--- config.mk ---
export PLATFORM = asap7
export DESIGN_NAME = if_prefetch_queue
export DESIGN_NICKNAME = d
export VERILOG_FILES = /design/src/rtl/if_prefetch_queue.sv
export SDC_FILE = /design/constraint.sdc
export NUM_CORES = 1
export LEC_CHECK = 0
export BUFFER_PORTS_ARGS = -buffer_cell BUFx2_ASAP7_75t_R
export CAP_MARGIN = 25
export CORE_MARGIN = 1.5
export CORE_UTILIZATION = 35
export CORNER = BC
export CTS_BUF_LIST = BUFx8_ASAP7_75t_R
export DETAILED_ROUTE_END_ITERATION = 7
export SETUP_SLACK_MARGIN = 20.0
export SLEW_MARGIN = 20
export SYNTH_ARGS = -nofsm -noshare
export SYNTH_HDL_FRONTEND = slang
export SYNTH_SLANG_ARGS = --single-unit
--- constraint.sdc ---
# times in ps, capacitances in fF
create_clock -name clk -period 700 [get_ports clk]
set_clock_uncertainty 20 [all_clocks]
set_input_delay 35 -clock clk [delete_from_list [all_inputs] [get_ports clk]]
set_output_delay 35 -clock clk [all_outputs]
set_load 0.5 [all_outputs]
--- src/rtl/if_prefetch_queue.sv ---
`default_nettype none
// ============================================================================
// Module   : if_prefetch_queue
// Purpose  : Instruction-fetch front end with one outstanding imem request and
//            a DEPTH-entry {pc, instr} queue feeding ID via valid/ready.
// Revision : 1.0 - initial release
// ============================================================================
module if_prefetch_queue #(
  parameter int              XLEN     = 32,
  parameter int              DEPTH    = 4,
  parameter logic [XLEN-1:0] RESET_PC = '0
) (
  input  logic                       clk,
  input  logic                       rst,
  input  logic                       redirect_valid_i,
  input  logic [XLEN-1:0]            redirect_pc_i,
  output logic                       imem_req_o,
  output logic [XLEN-1:0]            imem_addr_o,
  input  logic                       imem_ready_i,
  input  logic                       imem_rvalid_i,
  input  logic [XLEN-1:0]            imem_rdata_i,
  output logic                       id_valid_o,
  output logic [XLEN-1:0]            id_instr_o,
  output logic [XLEN-1:0]            id_pc_o,
  input  logic                       id_ready_i,
  output logic [$clog2(DEPTH+1)-1:0] fifo_count_o
);

  localparam int            CW      = $clog2(DEPTH+1);
  localparam int            PW      = $clog2(DEPTH);
  localparam logic [CW-1:0] DEPTH_C = CW'(DEPTH);

  typedef enum logic [1:0] {
    S_FETCH = 2'd0,
    S_WAIT  = 2'd1,
    S_DROP  = 2'd2
  } state_e;

  state_e          state_q;
  logic [XLEN-1:0] fetch_pc_q;
  logic [XLEN-1:0] req_pc_q;
  logic [CW-1:0]   count_q;
  logic [CW-1:0]   count_d;
  logic [PW-1:0]   rd_ptr_q;
  logic [PW-1:0]   wr_ptr_q;
  logic [XLEN-1:0] pc_mem_q    [DEPTH];
  logic [XLEN-1:0] instr_mem_q [DEPTH];

  logic issue;
  logic push;
  logic pop;
  logic unused_redirect_lsbs;

  assign unused_redirect_lsbs = ^redirect_pc_i[1:0];

  assign imem_req_o   = (state_q == S_FETCH) && (count_q < DEPTH_C) && !redirect_valid_i && !rst;
  assign imem_addr_o  = fetch_pc_q;
  assign id_valid_o   = (count_q != '0) && !rst;
  assign id_instr_o   = id_valid_o ? instr_mem_q[rd_ptr_q] : '0;
  assign id_pc_o      = id_valid_o ? pc_mem_q[rd_ptr_q] : '0;
  assign fifo_count_o = rst ? '0 : count_q;

  // A redirect squashes both the response landing this cycle and any pop.
  assign issue = imem_req_o && imem_ready_i;
  assign push  = (state_q == S_WAIT) && imem_rvalid_i && !redirect_valid_i && !rst;
  assign pop   = id_valid_o && id_ready_i && !redirect_valid_i;

  always_comb begin
    count_d = count_q;
    case ({push, pop})
      2'b10:   count_d = count_q + CW'(1);
      2'b01:   count_d = count_q - CW'(1);
      default: count_d = count_q;
    endcase
  end

  always_ff @(posedge clk) begin
    if (push) begin
      pc_mem_q[wr_ptr_q]    <= req_pc_q;
      instr_mem_q[wr_ptr_q] <= imem_rdata_i;
    end
  end

  always_ff @(posedge clk) begin
    if (rst) begin
      state_q    <= S_FETCH;
      fetch_pc_q <= RESET_PC;
      req_pc_q   <= '0;
      count_q    <= '0;
      rd_ptr_q   <= '0;
      wr_ptr_q   <= '0;
    end else if (redirect_valid_i) begin
      count_q    <= '0;
      rd_ptr_q   <= '0;
      wr_ptr_q   <= '0;
      fetch_pc_q <= {redirect_pc_i[XLEN-1:2], 2'b00};
      // An outstanding request still owes a response; drop it unless it lands now.
      if (state_q != S_FETCH) begin
        state_q <= imem_rvalid_i ? S_FETCH : S_DROP;
      end
    end else begin
      count_q <= count_d;
      if (push) begin
        wr_ptr_q <= wr_ptr_q + PW'(1);
      end
      if (pop) begin
        rd_ptr_q <= rd_ptr_q + PW'(1);
      end
      case (state_q)
        S_FETCH: begin
          if (issue) begin
            req_pc_q   <= fetch_pc_q;
            fetch_pc_q <= fetch_pc_q + XLEN'(4);
            state_q    <= S_WAIT;
          end
        end
        S_WAIT: begin
          if (imem_rvalid_i) begin
            state_q <= S_FETCH;
          end
        end
        S_DROP: begin
          if (imem_rvalid_i) begin
            state_q <= S_FETCH;
          end
        end
        default: state_q <= S_FETCH;
      endcase
    end
  end

endmodule
`default_nettype wire

Word-level counts from Yosys, hierarchy flattened
Memory sizes are Yosys's and may differ from the RTL's. A register that Yosys moved wholly into a read port is not among the register bits.
Index checks and enable logic that the tools add are counted.
{ "totals": {"register_bits": 73, "in_bits": 70, "memories": 2, "mem_bits_rw": 256, "elab_cells": 66} }
{ "mem_list": {"columns": ["memory", "depth", "width", "rd", "rd_ports_with_merged_regs", "wr", "line_no", "rtl"], "rows": [
  ["instr_mem_q", 4, 32, 1, 1, 1, "47", "logic [XLEN-1:0] instr_mem_q [DEPTH];"],
  ["pc_mem_q", 4, 32, 1, 1, 1, "46", "logic [XLEN-1:0] pc_mem_q [DEPTH];"]
]} }
{ "classes": {"eq_ne": 7, "muxes": 19, "n_lt_le_gt_ge": 1, "reduce_logical": 24, "addsub": 5, "bitwise_logic": 1} }
{ "ops": {"columns": ["cell", "n"], "rows": [
  ["32-bit 2-to-1 mux", 5],
  ["32-bit by 3-bit adder with 32-bit output, second input constant", 1],
  ["2-bit 2-to-1 mux", 9],
  ["1-bit logical AND", 10],
  ["2-bit nonzero test", 4],
  ["3-bit one-hot mux with 2 select lines", 1],
  ["3-bit AND reduction", 2],
  ["2-bit by 1-bit adder with 2-bit output, second input constant", 2],
  ["2-bit by 1-bit == test with 1-bit output, second input constant", 2],
  ["2-bit == test, second input constant", 2],
  ["2-bit one-hot mux with 2 select lines", 1],
  ["2-bit AND reduction", 2],
  ["2-bit OR reduction", 2],
  ["3-bit by 1-bit adder with 3-bit output, second input constant", 1],
  ["3-bit < comparator, second input constant", 1],
  ["3-bit 2-to-1 mux", 1],
  ["3-bit by 1-bit inequality test with 1-bit output, second input constant", 1],
  ["3-bit inequality test, second input constant", 1],
  ["3-bit nonzero test", 1],
  ["3-bit by 1-bit subtractor with 3-bit output, second input constant", 1],
  ["1-bit zero test", 2],
  ["2-bit zero test", 1],
  ["1-bit 2-to-1 mux", 2],
  ["2-bit by 1-bit inequality test with 1-bit output, second input constant", 1],
  ["1-bit inverter", 1]
]} }

Longest topological paths before layout
Gate-level depths: netlist of the first run.
{ "depth": {"word_depth": 8, "ltp_mapped": 8} }

Least setup slack after synthesis of the first run
Ideal clock, no wire load.
{ "synth_timing": {"path_kind": "register -> register", "start": "register fetch_pc_q[4], in the netlist imem_addr_o[4]", "end": "register fetch_pc_q[27], in the netlist imem_addr_o[27]", "stages_incl_launch_ff": 8, "arrival_time_ps": 212.3, "slack_ps": 458.9, "path_cell_list": "DFFHQNx1 OR5x1 BUFx3 OR4x2 BUFx6f OR3x1 AND3x1 OR3x2"} }
{ "synth_between": {"elab_chain_len": 4} }
{ "synth_rtl": {"columns": ["item", "line_no", "rtl"], "rows": [
  ["start: declaration", "40", "logic [XLEN-1:0] fetch_pc_q;"],
  ["start signal: assignment", "96", "fetch_pc_q <= {redirect_pc_i[XLEN-1:2], 2'b00};"],
  ["start signal: assignment", "113", "fetch_pc_q <= fetch_pc_q + XLEN'(4);"],
  ["32-bit by 3-bit adder with 32-bit output", "113", null],
  ["32-bit 2-to-1 mux", "111", "if (issue) begin"],
  ["32-bit 2-to-1 mux", "109", "case (state_q)"],
  ["32-bit 2-to-1 mux", "92", "end else if (redirect_valid_i) begin"]
]} }
Every way passes these cells. The select of a mux whose other input is x is not followed.
A chain may end at the register's enable or synchronous reset.

Worst setup path in the final report of the first run
{ "layout_timing": {"start": "input rst", "end": "memory pc_mem_q[2][6]"} }
{ "layout_between": {"elab_chain_len": 4} }
{ "layout_rtl": {"columns": ["item", "line_no", "rtl"], "rows": [
  ["start: declaration", "14", "input logic rst,"],
  ["1-bit zero test", "65", "assign push = (state_q == S_WAIT) && imem_rvalid_i && !redirect_valid_i && !rst;"],
  ["1-bit logical AND", "65", null],
  ["1-bit 2-to-1 mux", "78", "if (push) begin"],
  ["1-bit 2-to-1 mux (implied by the code)", "79", "pc_mem_q[wr_ptr_q] <= req_pc_q;"],
  ["end: declaration", "46", null]
]} }
Every way passes these cells.

==> impl_metrics.json, run 1 <==
{
  "outcome": "finished, final reports clean",
  "drive_above_1_share": 0.4496,
  "synth_flop_cell": "DFFHQNx1",
  "r2r_cells": 5,
  "hp-class": "in2reg",
  "first_pass_iters": 4,
  "cts_tree": "done",
  "power_leakage_nw": 177.3,
  "slew_violations": 0,
  "m2Wirelength_um": 2099,
  "ant_nets": 0,
  "final_cell_mix": "BUFx2 (399), DFFHQNx1 (318), NAND2x1 (267)",
  "die_w_um": 28.00,
  "viasPerCell": 7.023,
  "syn_area_um2": 218.7,
  "path_cells": "BUFx2, BUFx2, NOR2x1, AND4x1, AND3x2, BUFx3, NAND2x1, OA21x2",
  "max_freq_mhz": 2595,
  "final_hold_viol_count": 0,
  "maxCapViolCount": 0,
  "grt_overflow": 0,
  "drc": 0,
  "ctsResizeCount": 0,
  "nets": 2127,
  "cts_setup_buffers": 0,
  "critPathKind": "in2reg",
  "placed_cells": 1964,
  "synth.distinct_cells": 34,
  "wl_m3_um": 2388,
  "fin_crit_sh": 0.5505,
  "end_kind": "flip-flop",
  "rsz0062_at_grt": "no",
  "power.density_mw_per_mm2": 6239,
  "grt_pass1_wl_um": 7764,
  "path_max_fanout": 63,
  "fin_util": 0.4086,
  "cts.sinks": 319,
  "ys_warn_count": 1,
  "grt_util_all_layers": 0.07523,
  "grt_max_degree": 71,
  "crit_arrival_ps": 419,
  "worstSkewPairLatency_ps": 65,
  "postRouteWirelength_um": 5026,
  "nFillCells": 2996,
  "num_rows": 92,
  "area_growth_pct": 15.76,
  "dieArea_um2": 783.8,
  "port_buffers": 164,
  "peakVddDrop_mv": 1.423,
  "dpl.hpwl_um": 3012,
  "worst_slew_pin_slew_ps": 249.7,
  "wl_per_cell_um": 2.218,
  "start_util": 0.3529,
  "path_buf_inv": 3,
  "multi_input_area_um2": 106.4,
  "ys_seq_area_frac": 0.4253,
  "period_needed_ps": 385.4,
  "path_delay_family": "simple AND/OR/NAND/NOR gates",
  "avgSynthCellArea_um2": 0.1252,
  "grt_pass1_vias": 14900,
  "clk_pin_slew_ps": 11,
  "postCtsHoldBufs": 235,
  "cp.required_ps": 734,
  "cts_buffers": 40,
  "final_common_cell": "BUFx2",
  "worstSetupStartpointType": "primary input",
  "cts_buffer_depth": 3,
  "cts_root_buffer": "BUFx8",
  "finalSetupTns_ps": 0,
  "setup_violations": 0,
  "final_cells": 2266,
  "core_um2": 619.7,
  "synthArstFlopShare": 0,
  "diodes": 0,
  "cts.htree.levels": 2,
  "globalplace.congestion": 0.5452,
  "hold_depth": 5,
  "die_h_um": 28.00,
  "crit_top_cell": "BUFx2",
  "drt_first_iter_violations": 330,
  "num_vias": 15910,
  "io_pins": 171,
  "crit_slowest_cell": "AND3x2",
  "power_w": 0.001580,
  "worst_path_largest_cell_delay_ps": 74,
  "synth-seq-cells": 319,
  "wl_m4_um": 392,
  "postSynthCellCount": 1747,
  "slew_headroom": 0.2198,
  "register_area_um2": 93.05,
  "cp.depth": 8
}
-- flip-flops by register name, indices dropped and copies added (netlist names), named ones only --
signal       count
wr_ptr_q         2
req_pc_q        30
instr_mem_q    128
pc_mem_q       120
imem_addr_o     30
count_q          3
state_q          2
rd_ptr_q         2
-- report_power, final --
part           internal [W]  switching [W]  leakage (nW)  total (W)
Clock              0.000316       0.000256          7.76   0.000572
Sequential         0.000754      0.0000425          48.7   0.000796
Combinational      0.000139      0.0000725           121   0.000212
Total               0.00121       0.000371           177    0.00158
-- Yosys cell counts, types with 5 or more instances --
master / instances / area share
OR5x1: 6 / 0.0032
NAND2x1: 267 / 0.11
AND3x1: 18 / 0.0072
BUFx3: 8 / 0.0032
XNOR2x2: 9 / 0.0066
OR4x1: 15 / 0.0070
BUFx2: 135 / 0.045
OR2x2: 15 / 0.0060
AOI211x1: 5 / 0.0040
OAI21x1: 5 / 0.0027
OR3x1: 18 / 0.0072
DFFHQNx1: 319 / 0.43
AO21x1: 150 / 0.060
OA211x2: 151 / 0.081
NOR2x1: 87 / 0.035
OA21x2: 195 / 0.091
AOI21x1: 17 / 0.0091
AND2x2: 89 / 0.036
INVx1: 193 / 0.039
AO32x1: 22 / 0.012
AO22x1: 5 / 0.0030
-- routing by layer --
metal	vias to the layer above	share of wire	global-route usage
M7	-	0	0
M3	735	0.48	0.1512
M5	0	0.029	0.01647
M6	0	0	0
M2	8632	0.42	0.1780
M1	6400	-	-
M4	147	0.078	0.01964
-- worst min-delay path: stages --
cell    delay, ps
BUFx2          10
BUFx2          12
BUFx2          12
BUFx2          15
AO21x1         15
-- cells by family after synthesis --
logic type	after synthesis	synth area share
AOI/OAI and AO/OA	555	0.2660
and+or+nand+nor	522	0.2117
buffers and inverters	339	0.08866
DFF	319	0.4253
xor gates and xnor gates	11	0.008133
other	1	0.0002000
-- per-stage QoR --
| step | setup WS, ps | hold slack (ps) | area, um2 |
|---|---|---|---|
| final | 314.6 | 4.893 | 253.2 |
| after global routing | 298.7 | 0.6451 | 253.2 |
| after CTS | 313.0 | 0.06166 | 253.2 |
| after detailed placement | 261.3 | 17.64 | 226.7 |
| after global placement | 266.4 | 17.26 | 226.4 |
| after floorplan | 458.9 | 16.53 | 218.8 |
-- final cells by class --
type / instances / area share
multi-input cells: 1088 / 0.4201
flip-flops and latches: 319 / 0.3675
clock buffers: 48 / 0.03317
tie cells: 4 / 0.0006910
repair buffers: 411 / 0.1202
clock inverters: 19 / 0.003801
inverters: 193 / 0.03334
well taps: 184 / 0.02119
-- worst paths after layout --
check | start | end | slack, ps
hold reg to reg | pc_mem_q[1][3] | pc_mem_q[1][3] | 18
hold / removal | imem_rdata_i[23] | instr_mem_q[0][23] | 5
setup / recovery | rst | pc_mem_q[2][6] | 315
setup reg to reg | state_q[0] | pc_mem_q[2][5] | 343
No activity file was read; power rests on OpenSTA's default activity.
==> run 2, diff against run 1 <==
clock period = 356 ps   (was 700 ps; I/O delays follow)
==> impl_metrics.json, run 2 (synthesis gave the netlist of run 1 again) <==
{
  "outcome": "finished, final reports clean",
  "cts_buffer_depth": 3,
  "regMostFlops": "instr_mem_q",
  "grt_pass1_vias": 15410,
  "grt_util_all_layers": 0.07660,
  "whs_ps": 4.479,
  "grt_pass1_wl_um": 7976,
  "max_freq_mhz": 3078,
  "ctsResizeCount": 0,
  "hp-class": "in2reg",
  "viasPerCell": 6.900,
  "pwr-share-clk": 0.373,
  "maxCapViolCount": 0,
  "end_kind": "output port",
  "worstSkewPairLatency_ps": 64,
  "grt_max_degree": 64,
  "die_h_um": 28.00,
  "num_rows": 92,
  "port_buffers": 164,
  "wl_m4_um": 428,
  "setup_violations": 0,
  "die_w_um": 28.00,
  "wl_per_cell_um": 2.125,
  "final_common_cell": "BUFx2",
  "top_regs": "instr_mem_q (128), pc_mem_q (120)",
  "finalSetupTns_ps": 0,
  "dieArea_um2": 783.8,
  "diodes": 0,
  "pwr-share-seq": 0.488,
  "crit_arrival_ps": 287,
  "nets": 2247,
  "postCtsHoldBufs": 331,
  "critPathKind": "reg2out",
  "ant_nets": 0,
  "wl_m3_um": 2379,
  "drt_first_iter_violations": 432,
  "start_util": 0.3529,
  "clk_pin_slew_ps": 12,
  "maxUsedRoutingLayer": "M5",
  "postRouteWirelength_um": 5080,
  "cts.htree.levels": 2,
  "first_pass_iters": 4,
  "drc": 0,
  "core_um2": 619.7,
  "cts_root_buffer": "BUFx8",
  "final_hold_viol_count": 0,
  "rsz0062_at_grt": "no",
  "cts_tree": "done",
  "fin_util": 0.4257,
  "io_pins": 171,
  "slew_violations": 0,
  "drive_above_1_share": 0.4826,
  "slew_headroom": 0.6648,
  "power.net_switching_w": 0.0007459,
  "power.density_mw_per_mm2": 12150,
  "globalplace.congestion": 0.5456,
  "path_max_fanout": 47,
  "worstSetupStartpointType": "flip-flop",
  "grt_overflow": 0,
  "largest_reg_flops": 128,
  "cts_setup_buffers": 0,
  "fin_crit_sh": 0.9127,
  "cp.required_ps": 318,
  "cts.sinks": 319,
  "comb_power_share": 0.138,
  "peakVddDrop_mv": 2.652,
  "cts_buffers": 39,
  "area_growth_pct": 20.61,
  "num_vias": 16500,
  "worst_slew_pin_slew_ps": 107.3,
  "m2Wirelength_um": 2137,
  "dpl.hpwl_um": 3176,
  "p_sw_frac": 0.2327,
  "power.internal_w": 0.002459,
  "final_cell_mix": "BUFx2 (495), DFFHQNx1 (318), NAND2x1 (267)",
  "period_needed_ps": 324.9,
  "power_leakage_nw": 186.5
}
[run 2: power groups by stage]
stage                     clock network [W]  logic [W]  registers [W]
after floorplan                           0   0.000305        0.00159
after CTS                           0.00121   0.000442        0.00157
after global placement                    0   0.000345        0.00161
after detailed placement                  0   0.000348        0.00161
final                               0.00120   0.000444        0.00156
after global routing                0.00126   0.000464        0.00157
[run 2: cell type report]
class	instances	area, um2
Clock buffer	53	9.273
Clock inverter	18	0.9914
Fill cell	3046	355.9
Inverter	193	8.442
Multi-Input combinational cell	1088	106.4
Sequential cell	319	93.05
Tap cell	184	5.365
Tie cell	4	0.1750
Timing Repair Buffer	532	40.14
[run 2: final timing paths]
path                    startpoint         endpoint  slack [ps]  depth (start not counted)
setup / recovery         flip-flop   id_instr_o[14]          31                          4
hold / removal    redirect_valid_i      rd_ptr_q[0]           4                          6
setup reg to reg    imem_addr_o[3]  imem_addr_o[25]          70                          6
hold reg to reg     pc_mem_q[1][3]   pc_mem_q[1][3]          18                          1
[run 2: critical path: stages (launching register included)]
cell and delay [ps]:
DFFHQNx3 87, BUFx6f 38, OA211x2 40, OA21x2 18
BUFx2 13
[run 2: layer usage]
layer / track usage / up-vias
M1: - / 6644
M2: 0.1841 / 8927
M3: 0.1512 / 779
M4: 0.02134 / 149
M5: 0.01586 / 0
M6: 0 / 0
M7: 0 / -
[run 2: per-stage QoR]
stage	instance area (um2)	setup WS [ps]	std cells	total power [W]
global placement	229.4	82.92	1989	0.001951
detailed placement	229.4	82.35	1989	0.001954
finish	263.8	31.09	2391	0.003205
global route	263.8	24.69	2391	0.003289
CTS	263.8	37.62	2391	0.003217
floorplan	218.8	114.9	1750	0.001898
==> run 3, diff against run 2 <==
--- a/constraint.sdc
+++ b/constraint.sdc
@@ -4,3 +4,3 @@
 set_input_delay 17.8 -clock clk [delete_from_list [all_inputs] [get_ports clk]]
 set_output_delay 17.8 -clock clk [all_outputs]
-set_load 0.5 [all_outputs]
+set_load 10 [all_outputs]
==> impl_metrics.json, run 3 (synthesis gave the netlist of run 1 again) <==
{
  "clk_pin_slew_ps": 13,
  "peakVddDrop_mv": 2.954,
  "whs_ps": 5.414,
  "num_rows": 92,
  "final_hold_viol_count": 0,
  "final_cells": 2383,
  "nFillCells": 3011,
  "p_sw_frac": 0.2449,
  "cts_buffer_depth": 3,
  "dpl.hpwl_um": 3164,
  "cts.sinks": 319,
  "globalplace.congestion": 0.5496,
  "postRouteWirelength_um": 5090,
  "cts.htree.levels": 2,
  "num_vias": 16470,
  "setup_violations": 0,
  "cts_tree": "done",
  "die_w_um": 28.00,
  "drc": 0,
  "drt_first_iter_violations": 366,
  "fin_crit_sh": 0.8798,
  "final_common_cell": "BUFx2",
  "placed_cells": 1987,
  "critPathKind": "reg2out",
  "setup_slack_ps": 42.78,
  "dieArea_um2": 783.8,
  "slew_violations": 0,
  "viasPerCell": 6.912,
  "grt_pass1_vias": 15450,
  "io_pins": 171,
  "power.internal_w": 0.002388,
  "die_h_um": 28.00,
  "start_util": 0.3529,
  "top_regs": "instr_mem_q (128), pc_mem_q (120)",
  "rsz0062_at_grt": "no",
  "pwr-share-clk": 0.351,
  "maxCapViolCount": 0,
  "final_cell_mix": "BUFx2 (493), DFFHQNx1 (318), NAND2x1 (267)",
  "ctsResizeCount": 0,
  "ant_nets": 0,
  "core_um2": 619.7,
  "slew_headroom": 0.5854,
  "wl_per_cell_um": 2.136,
  "path_max_fanout": 49,
  "diodes": 0,
  "nets": 2245,
  "comb_power_share": 0.154,
  "end_kind": "output port",
  "first_pass_iters": 4,
  "cts_root_buffer": "BUFx8",
  "area_growth_pct": 20.24,
  "period_needed_ps": 313.2,
  "cp.required_ps": 318,
  "port_buffers": 164,
  "power.net_switching_w": 0.0007743,
  "worstSkewPairLatency_ps": 64,
  "pwr-share-seq": 0.495,
  "dp_slack_ps": 81.38,
  "hp-class": "in2reg",
  "worstSetupStartpointType": "flip-flop",
  "grt_max_degree": 63,
  "worst_slew_pin_slew_ps": 132.7,
  "grt_overflow": 0,
  "power_leakage_nw": 186.1,
  "grt_pass1_wl_um": 7932,
  "cts_buffers": 40,
  "grt_util_all_layers": 0.07659,
  "max_freq_mhz": 3193,
  "regMostFlops": "instr_mem_q",
  "crit_arrival_ps": 275,
  "finalSetupTns_ps": 0,
  "drive_above_1_share": 0.4793,
  "outcome": "finished, final reports clean",
  "power.density_mw_per_mm2": 12020,
  "largest_reg_flops": 128
}
-- run 3: per-stage QoR --
stage / instance area, um2 / util / total power, W
floorplan: 218.8 / - / 0.001937
global placement: 229.6 / 0.3706 / 0.001991
detailed placement: 229.6 / 0.3706 / 0.001994
CTS: 262.8 / 0.4241 / 0.003176
global route: 263.0 / 0.4244 / 0.003248
finish: 263.0 / 0.4244 / 0.003162
-- run 3: critical path, cell delays in order (launching register included) --
cell	delay (ps)
DFFHQNx1	39
INVx1	31
BUFx6f	33
OA211x2	45
OA21x2	17
BUFx2	25
-- run 3: power by group through the flow --
stage	Clock [W]	Combinational [W]	Sequential (W)
2_1_floorplan	0	0.000344	0.00159
3_3_place_gp	0	0.000385	0.00161
3_5_place_dp	0	0.000388	0.00161
4_1_cts	0.00113	0.000484	0.00157
5_1_grt	0.00117	0.000508	0.00157
6_report	0.00111	0.000487	0.00157
-- run 3: metal layers --
metal | vias to the layer above | wire length [um] | global-route usage | share of wire
M4 | 148 | 383 | 0.01959 | 0.075
M3 | 746 | 2383 | 0.1523 | 0.47
M7 | - | 0 | 0 | 0
M6 | 0 | 0 | 0 | 0
M5 | 0 | 146 | 0.01662 | 0.029
M2 | 8943 | 2176 | 0.1836 | 0.43
M1 | 6635 | - | - | -
-- run 3: timing repair --
item	4_1_cts	5_1_grt
endpoints found under the setup margin	0	11
hold buffers	329	0
hold endpoints to repair	174	0
setup buffers	0	1
-- run 3: final timing paths --
check                                       start              end  slack [ps]  cells after the start
worst max register to register         count_q[2]  imem_addr_o[15]          71                      7
worst min register to register    pc_mem_q[0][20]  pc_mem_q[0][20]          18                      1
worst max-delay path                    flip-flop   id_instr_o[20]          43                      5
worst min-delay path            redirect_pc_i[23]  imem_addr_o[23]           5                      7
-- run 3: layout make-up --
cell class	count	area, um2	area share
clock buffer	47	8.223	0.03127
clock inverter	19	0.9914	0.003770
inverter	193	8.442	0.03210
multi-input combinational	1088	106.4	0.4044
sequential	319	93.05	0.3538
tap	184	5.365	0.02040
tie	4	0.1750	0.0006653
timing repair buffer	529	40.37	0.1535
